`src/rtl/generador_tono_frecuencia_if.sv`:
```
//==============================================================================
// Module      : generador_tono_frecuencia_if
// Description : Control and status bundle of the square-wave tone generator.
//               master: frequency selector side (drives EN/f, reads status).
//               slave : tone generator side.
//   EN          run request, level-sensitive
//   f[5:0]      requested frequency code k (0 = silence)
//   sq_out      square-wave output
//   f_activa    code currently driving sq_out
//   period_tick one-clk pulse per completed period
//   busy        generator is running
//   cambio_pend running with f different from f_activa
// Revision    : 1.0 - initial release
//==============================================================================
`default_nettype none

interface generador_tono_frecuencia_if;
  logic       EN;
  logic [5:0] f;
  logic       sq_out;
  logic [5:0] f_activa;
  logic       period_tick;
  logic       busy;
  logic       cambio_pend;

  modport master (
    output EN, f,
    input  sq_out, f_activa, period_tick, busy, cambio_pend
  );

  modport slave (
    input  EN, f,
    output sq_out, f_activa, period_tick, busy, cambio_pend
  );
endinterface

`default_nettype wire

```
`src/rtl/generador_tono_frecuencia.sv`:
```
//==============================================================================
// Module      : generador_tono_frecuencia
// Description : 50 % duty square-wave generator. Half-period is
//               f_activa * PRESCALE clk cycles. A new code is only adopted at
//               a full-period boundary, and a stop request lets the current
//               period finish, so the output never carries runt pulses.
// Ports       : clk  - system clock (rising edge)
//               rst  - asynchronous reset, active low
//               bus  - generador_tono_frecuencia_if.slave (EN, f in;
//                      sq_out, f_activa, period_tick, busy, cambio_pend out)
// Revision    : 1.0 - initial release
//==============================================================================
`default_nettype none

module generador_tono_frecuencia #(
  parameter int PRESCALE = 25000,
  parameter int PRE_W    = 16
) (
  input  wire logic                      clk,
  input  wire logic                      rst,
  generador_tono_frecuencia_if.slave     bus
);

  localparam logic [0:0]       ST_IDLE    = 1'b0;
  localparam logic [0:0]       ST_RUN     = 1'b1;
  localparam logic [PRE_W-1:0] c_PRE_LAST = PRE_W'(PRESCALE - 1);

  logic [0:0]       r_state;
  logic [0:0]       w_state_nxt;
  logic [PRE_W-1:0] r_pre_cnt;
  logic [5:0]       r_half_cnt;
  logic             r_sq;
  logic [5:0]       r_f_activa;
  logic             r_tick;

  logic w_start;
  logic w_base_tick;
  logic w_half_end;
  logic w_period_end;
  logic w_stop_req;

  // f_activa is never 0 while running, so f_activa-1 cannot wrap here.
  assign w_start      = (r_state == ST_IDLE) && bus.EN && (bus.f != 6'd0);
  assign w_base_tick  = (r_state == ST_RUN) && (r_pre_cnt == c_PRE_LAST);
  assign w_half_end   = w_base_tick && (r_half_cnt == (r_f_activa - 6'd1));
  assign w_period_end = w_half_end && !r_sq;
  assign w_stop_req   = !bus.EN || (bus.f == 6'd0);

  // State register
  always_ff @(posedge clk or negedge rst) begin
    if (!rst) begin
      r_state <= ST_IDLE;
    end else begin
      r_state <= w_state_nxt;
    end
  end

  // Next-state logic
  always_comb begin
    w_state_nxt = r_state;
    case (r_state)
      ST_IDLE: if (w_start)                   w_state_nxt = ST_RUN;
      ST_RUN:  if (w_period_end && w_stop_req) w_state_nxt = ST_IDLE;
      default:                                w_state_nxt = ST_IDLE;
    endcase
  end

  // Output logic (status flags)
  always_comb begin
    bus.busy        = (r_state == ST_RUN);
    bus.cambio_pend = (r_state == ST_RUN) && (bus.f != r_f_activa);
  end

  // Timing datapath: prescaler, half-period counter, output level and code.
  always_ff @(posedge clk or negedge rst) begin
    if (!rst) begin
      r_pre_cnt  <= '0;
      r_half_cnt <= 6'd0;
      r_sq       <= 1'b0;
      r_f_activa <= 6'd0;
      r_tick     <= 1'b0;
    end else begin
      r_tick <= w_period_end;
      if (r_state == ST_IDLE) begin
        r_pre_cnt  <= '0;
        r_half_cnt <= 6'd0;
        if (w_start) begin
          r_sq       <= 1'b1;
          r_f_activa <= bus.f;
        end else begin
          r_sq       <= 1'b0;
        end
      end else begin
        r_pre_cnt <= w_base_tick ? '0 : r_pre_cnt + 1'b1;
        if (w_half_end) begin
          r_half_cnt <= 6'd0;
        end else if (w_base_tick) begin
          r_half_cnt <= r_half_cnt + 6'd1;
        end
        if (w_half_end) begin
          if (r_sq) begin
            r_sq <= 1'b0;
          end else if (!w_stop_req) begin
            // Period boundary: the code present at this edge takes effect.
            r_sq       <= 1'b1;
            r_f_activa <= bus.f;
          end
        end
      end
    end
  end

  assign bus.sq_out      = r_sq;
  assign bus.f_activa    = r_f_activa;
  assign bus.period_tick = r_tick;

endmodule

`default_nettype wire

```
`src/flat_wrapper.sv`:
```
// flat-port wrapper written by rule: the top's interface ports become plain ports
module generador_tono_frecuencia_flat 
#(
  parameter int PRESCALE = 25000,
  parameter int PRE_W    = 16
)
  (clk, rst, bus_EN, bus_f, bus_sq_out, bus_f_activa, bus_period_tick, bus_busy, bus_cambio_pend);
  generador_tono_frecuencia_if bus_i ();
  input  wire logic clk;
  input  wire logic rst;
  input wire logic [$bits(bus_i.EN)-1:0] bus_EN;
  input wire logic [$bits(bus_i.f)-1:0] bus_f;
  output wire logic [$bits(bus_i.sq_out)-1:0] bus_sq_out;
  output wire logic [$bits(bus_i.f_activa)-1:0] bus_f_activa;
  output wire logic [$bits(bus_i.period_tick)-1:0] bus_period_tick;
  output wire logic [$bits(bus_i.busy)-1:0] bus_busy;
  output wire logic [$bits(bus_i.cambio_pend)-1:0] bus_cambio_pend;
  assign bus_i.EN = bus_EN;
  assign bus_i.f = bus_f;
  assign bus_sq_out = bus_i.sq_out;
  assign bus_f_activa = bus_i.f_activa;
  assign bus_period_tick = bus_i.period_tick;
  assign bus_busy = bus_i.busy;
  assign bus_cambio_pend = bus_i.cambio_pend;
  generador_tono_frecuencia #(.PRESCALE(PRESCALE), .PRE_W(PRE_W)) u_core (.clk(clk), .rst(rst), .bus(bus_i));
endmodule
```
`config.mk`:
```
export PLATFORM = ihp-sg13g2
export DESIGN_NAME = generador_tono_frecuencia_flat
export DESIGN_NICKNAME = d
export VERILOG_FILES = /design/src/rtl/generador_tono_frecuencia_if.sv /design/src/rtl/generador_tono_frecuencia.sv /design/src/flat_wrapper.sv
export SDC_FILE = /design/constraint.sdc
export NUM_CORES = 1
export LEC_CHECK = 0
export BUFFER_PORTS_ARGS = -buffer_cell sg13g2_buf_2
export CAP_MARGIN = 20
export CORE_MARGIN = 20
export CORE_UTILIZATION = 59
export CTS_BUF_LIST = sg13g2_buf_4 sg13g2_buf_8
export CTS_CLUSTER_SIZE = 7
export DETAILED_ROUTE_END_ITERATION = 10
export PLACE_DENSITY_LB_ADDON = 0.2
export REMOVE_ABC_BUFFERS = 1
export SYNTH_ARGS = -nofsm -noshare
export SYNTH_HDL_FRONTEND = slang
export SYNTH_SLANG_ARGS = --single-unit
```
`constraint.sdc`:
```
create_clock -name clk -period 1.7 [get_ports clk]
set_input_delay 0.085 -clock clk [delete_from_list [all_inputs] [get_ports clk]]
set_output_delay 0.085 -clock clk [all_outputs]
set_load 0.02 [all_outputs]
```
==> results.yml, run 1 <==
power:
  p_sw_share_pct: 14.3
  power_mw: 1.40
  seq_power_share_pct: 70.5
  power.density_nw_per_um2: 420
  p_switching_uw: 200
  p_int_mw: 1.20
  clkPwrFrac_pct: 25.2
  p_comb_share_pct: 4.2
  irDropWorstVdd_uv: 2390
  power.leakage_nw: 111
setup_path:
  cp.required_ns: 1.79
  crit_chain: "nor2b_2 > nand4_1 > or4_1 > a221oi_1 > a21oi_2 > mux2_1"
  path_depth: 6
  end_kind: "register"
  cp_top_family: "simple AND/OR/NAND/NOR gates"
  crit_buf_inv: 0
  reg2reg_slack_ns: 0.13
  startpoint_type: "register"
  arrival_ns: 1.66
  worst-path-max-fanout: 7
  slowest_stage: "or4_1"
  r2r_cells: 6
  crit_type: "reg2reg"
  max_stage_delay_ns: 0.25
floorplanning:
  dieArea_um2: 12400
  initial_core_util_pct: 62.0
  num_rows: 18
  taps: 0
  io_pins: 19
  coreArea_um2: 4830
  dieHeight_um: 111
  fp.dieW_um: 111
yosys:
  synthTopCellsByArea: "dfrbpq_1, xnor2_1, xor2_1"
  synth_warnings: 1
  syn-mean-instance-area_um2: 17.3
  syn_inst: 173
  synth-seq-cells: 31
  synthSimpleGateAreaFrac_pct: 24.8
  synth_top_area_share_pct: 50.6
  post_synth_mux_area_share_pct: 4.23
  synth_comb_area_leader: "simple AND/OR/NAND/NOR gates"
  syn_area_um2: 3000
  synth_xor_area_share_pct: 14.0
  synth_seq_area_share_pct: 50.6
  synth_compound_area_share_pct: 4.36
  yosys.area.top_type: "dfrbpq_1"
  synth_cell_types: 25
clock_network:
  post_cts_resized: 0
  cts.sinks: 31
  cts_made_buffers: 9
  cts_tree: "built"
  cts.path.max_buffers: 2
  htreeDepth: 3
  cts.reportedPaths.clkPinSlew_ns: 0.04
  post-cts-setup-buffers: 0
  cts_root_buf: "buf_4"
  clock_latency_ns: 0.21
  cts_hold_buf: 0
sta:
  hold_viol_final: 0
  drv_slew: 0
  finalClockSkew_ns: 0.00558
  finalCriticalPeriod_ns: 1.57
  rsz0062_at_grt: "false"
  worstMarginPinSlew_ns: 0.337
  slew_headroom_pct: 86.6
  clock.fmax_mhz: 637
  setup_viol: 0
  finalCritPeriodShare_pct: 92.3
  drv_fanout: 0
  tns_ns: 0
global_route:
  grt_max_degree: 9
  grt_pass1_wl_um: 7860
  grt_pass1_vias: 1284
  grt_overflow: 0
  grt_usage_pct: 5.73
  antenna_found_initial: 0
detailed_routing:
  avgViaCountPerCell: 6.09
  wl_um: 4860
  vias: 1261
  wl_per_cell_um: 23.5
  drtIter0Drc: 81
  wl_metal3_um: 1950
  drc: 0
  routed-wl-metal4_um: 54
  drtPass1Iterations: 4
  wl_metal2_um: 2860
  detail-route-antenna-nets: 0
place:
  place_inst: 197
  io_buffers: 18
  globalplace.congestion: 0.485
  hpwl_um: 3750
layout:
  ff_latch_area_um2: 1520
  syn_to_final_growth_pct: 11.4
  layout_commonest_cell: "dfrbpq_1"
  num-fill-cells: 228
  fin_nets: 217
  final_cell_mix: "dfrbpq_1, nor2_1, buf_2, xnor2_1, xor2_1"
  antenna_cells: 0
  drive_above_1_share_pct: 14.5
  fin_util_pct: 69.1
  finalNonFillerCells: 207
  multi_input_area_um2: 1420
outcome:
  outcome: "finished clean"
worst_hold_path:
  hp-class: "in2reg"
  min_path_cells: 2
job:
  maxCapViolCount: 0
Yosys cell counts:
cell type,n
a21oi_1,2
buf_1,2
nor2b_2,1
nand3_1,9
inv_1,8
and3_1,1
o21ai_1,5
nor2b_1,4
nor4_2,1
dfrbpq_1,31
xnor2_1,16
nor3_1,8
xor2_1,13
mux2_1,7
or2_1,1
nand2b_1,4
nand2_1,10
nor4_1,4
nand4_1,4
a21o_1,3
a21oi_2,1
and2_1,10
or4_1,2
a221oi_1,1
nor2_1,25
sequential cells by signal (all words and copies together), names as in the netlist:
register and cells:
u_core.r_half_cnt 6, u_core.r_pre_cnt 16, u_core.bus.period_tick 1, u_core.bus.f_activa 6
u_core.bus.sq_out 1, u_core.bus.busy 1
metal layers:
metal | track usage (%) | part of all wire (%) | vias up
Metal2 | 15.4 | 59 | 572
Metal5 | 0 | 0 | -
Metal1 | - | - | 675
Metal4 | 0 | 1.1 | 0
Metal3 | 8.41 | 40 | 14
per-stage QoR:
stage	area, um2	hold slack, ns	worst slack, ns
detailed placement	3210	0.302	0.166
finish	3340	0.0859	0.130
CTS	3340	0.0806	0.126
global route	3340	0.0720	0.00124
global placement	3210	0.284	0.255
floorplan	2980	0.182	0.289
cells by family after synthesis:
group                     count (synthesis)
muxes                                     7
xor gates and xnor gates                 29
buffers and inverters                    10
AOI/OAI and AO/OA                        12
and+or+nand+nor                          84
DFF                                      31
worst paths after layout:
path / startpoint / endpoint
min in group asynchronous: rst / u_core.r_pre_cnt[0]
worst min register to register: u_core.r_pre_cnt[0] / u_core.r_pre_cnt[0]
max in group asynchronous: rst / u_core.r_pre_cnt[11]
worst max-delay path: u_core.bus.busy / u_core.bus.f_activa[1]
worst min-delay path: bus_f[4] / u_core.bus.f_activa[4]
worst max register to register: u_core.bus.busy / u_core.bus.f_activa[1]
power groups by stage:
stage	clock network, mW	logic [mW]	registers (mW)
6_report	0.354	0.0594	0.989
5_1_grt	0.385	0.0649	0.990
4_1_cts	0.359	0.0598	0.989
3_5_place_dp	0	0.0598	0.999
3_3_place_gp	0	0.0573	0.999
2_1_floorplan	0	0.0243	1.00
area by class of cell:
cell class / instances / area share, %
multi-input cells: 132 / 42.6
repair buffers: 26 / 6.62
flip-flops and latches: 31 / 45.4
inverters: 8 / 1.30
clock inverters: 1 / 0.163
clock buffers: 9 / 3.91
Note: power is estimated with default switching activity, not from simulation.
==> inputs of run 2 (changes only) <==
- PLACE_DENSITY: not set -> 0.87
- PLACE_DENSITY_LB_ADDON: 0.2 -> not set
- clock period: 1.7 -> 1.5 ns (I/O delays scaled with it)
==> run 2 against run 1 <==
  * Register-to-register slack worse by 0.09 ns
  * Die area unchanged
  * Sequential power is 13% higher
  * Clock skew shrank 0.0019 ns
  * Largest cell class unchanged
==> results.yml, run 2 (synthesized netlist as in run 1, its figures left out) <==
place:
  globalplace.congestion: 0.471
  io_buffers: 18
  hpwl_um: 3770
  pre_cts_slack_ns: 0.0605
  dpl_cell_area_um2: 3230
clock_network:
  cts.sinks: 31
  cts.path.max_buffers: 2
  clock_latency_ns: 0.22
  cts_made_buffers: 9
  htreeDepth: 3
  cts_hold_buf: 0
  cts_tree: "built"
  cts_root_buf: "buf_4"
  cts.reportedPaths.clkPinSlew_ns: 0.04
detailed_routing:
  wl_metal3_um: 2020
  drtIter0Drc: 157
  wl_metal2_um: 2870
  wl_um: 5040
  drtPass1Iterations: 4
  routed-wl-metal4_um: 148
  detail-route-antenna-nets: 0
  top_layer: "Metal5"
  drc: 0
  wl_per_cell_um: 23.7
  avgViaCountPerCell: 6.26
  vias: 1333
sta:
  setup_ws_ns: 0.0425
  setup_viol: 0
  drv_fanout: 0
  finalCritPeriodShare_pct: 97.2
  clock.fmax_mhz: 686
  slew_headroom_pct: 90.5
  worstMarginPinSlew_ns: 0.239
  tns_ns: 0
  hold_viol_final: 0
  finalCriticalPeriod_ns: 1.46
  finalClockSkew_ns: 0.00371
  drv_slew: 0
global_route:
  grt_pass1_wl_um: 8100
  antenna_found_initial: 0
  grt_max_degree: 9
  grt_pass1_vias: 1371
  grt_usage_pct: 6.10
  grt_overflow: 0
floorplanning:
  coreArea_um2: 4830
  fp.dieW_um: 111
  dieArea_um2: 12400
  io_pins: 19
  initial_core_util_pct: 62.0
  num_rows: 18
  taps: 0
  dieHeight_um: 111
layout:
  syn_to_final_growth_pct: 13.0
  largest_register_ff_count: 16
  layout_commonest_cell: "dfrbpq_1"
  largest_register: "u_core.r_pre_cnt"
  fin_area_um2: 3390
  final_cell_mix: "dfrbpq_1, nor2_1, buf_2, xnor2_1"
  num-fill-cells: 223
  fin_util_pct: 70.1
  fin_nets: 223
  antenna_cells: 0
  drive_above_1_share_pct: 15.0
setup_path:
  cp.required_ns: 1.60
  max_stage_delay_ns: 0.22
  slowest_stage: "or4_1"
  cp_top_family: "compound AO/OA/AOI/OAI gates"
  crit_chain: "nand3_1 > a21o_1 > or4_1 > a221oi_1 > a21oi_2 > mux2_1"
  end_kind: "register"
  startpoint_type: "register"
  crit_buf_inv: 0
  crit_type: "reg2reg"
  arrival_ns: 1.56
  worst-path-max-fanout: 7
power:
  power.density_nw_per_um2: 474
  power_mw: 1.61
  irDropWorstVdd_uv: 7420
  power.leakage_nw: 109
outcome:
  outcome: "finished clean"
job:
  maxCapViolCount: 0
worst_hold_path:
  hp-class: "in2reg"
-- run 2: changes by cell type in the layout (fill, tap and decap cells not counted) --
cell and delta:
buf_1 +5, buf_2 +1, dfrbpq_1 -1, dfrbpq_2 +1
-- run 2: final cells by class --
type                            instances  area, um2  share of cell area [%]
Sequential cell                        31       1520                    44.9
Clock buffer                            9        131                    3.85
Inverter                                8       43.5                    1.28
Timing Repair Buffer                   32        267                    7.87
Clock inverter                          1       5.44                   0.161
Multi-Input combinational cell        132       1420                    42.0
-- run 2: what timing repair did --
action                     4_1_cts  5_1_grt
setup endpoints to repair        0       13
gates resized for setup          0        1
setup buffers                    0        3
-- run 2: worst reg2reg max path: cells and delay by family, from the launching register on --
kind,cells,stage delay [ns]
flip-flops,1,0.21
AO/OA/AOI/OAI,3,0.53
multiplexers,1,0.18
AND/OR/NAND/NOR,2,0.41
-- run 2: power by group --
part,switching (mW),internal (mW),total (mW)
clock network,0.196,0.221,0.417
registers,0.00894,1.11,1.12
logic,0.0384,0.0311,0.0695
total,0.243,1.36,1.61
-- run 2: final timing paths --
| path | slack (ns) | cells past startpoint | to | from |
|---|---|---|---|---|
| min in group asynchronous | 0.09 | 1 | u_core.r_half_cnt[1] | rst |
| worst min register to register | 0.28 | 1 | u_core.r_pre_cnt[0] | u_core.r_pre_cnt[0] |
| worst max-delay path | 0.04 | 6 | u_core.bus.f_activa[3] | u_core.r_pre_cnt[1] |
| worst max register to register | 0.04 | 6 | u_core.bus.f_activa[3] | u_core.r_pre_cnt[1] |
| worst min-delay path | 0.06 | 2 | u_core.bus.f_activa[0] | bus_f[0] |
| max in group asynchronous | 0.98 | 3 | u_core.r_pre_cnt[4] | rst |
-- run 2: metrics by stage --
stage,std cells,hold WS (ns)
CTS,210,0.0515
finish,213,0.0644
floorplan,171,0.172
global route,213,0.0402
detailed placement,200,0.291
global placement,200,0.284
-- run 2: layer usage --
| layer | vias to the layer above | global-route usage [%] |
|---|---|---|
| Metal1 | 686 | - |
| Metal2 | 613 | 16.8 |
| Metal3 | 32 | 8.70 |
| Metal4 | 2 | 0 |
| Metal5 | - | 0 |
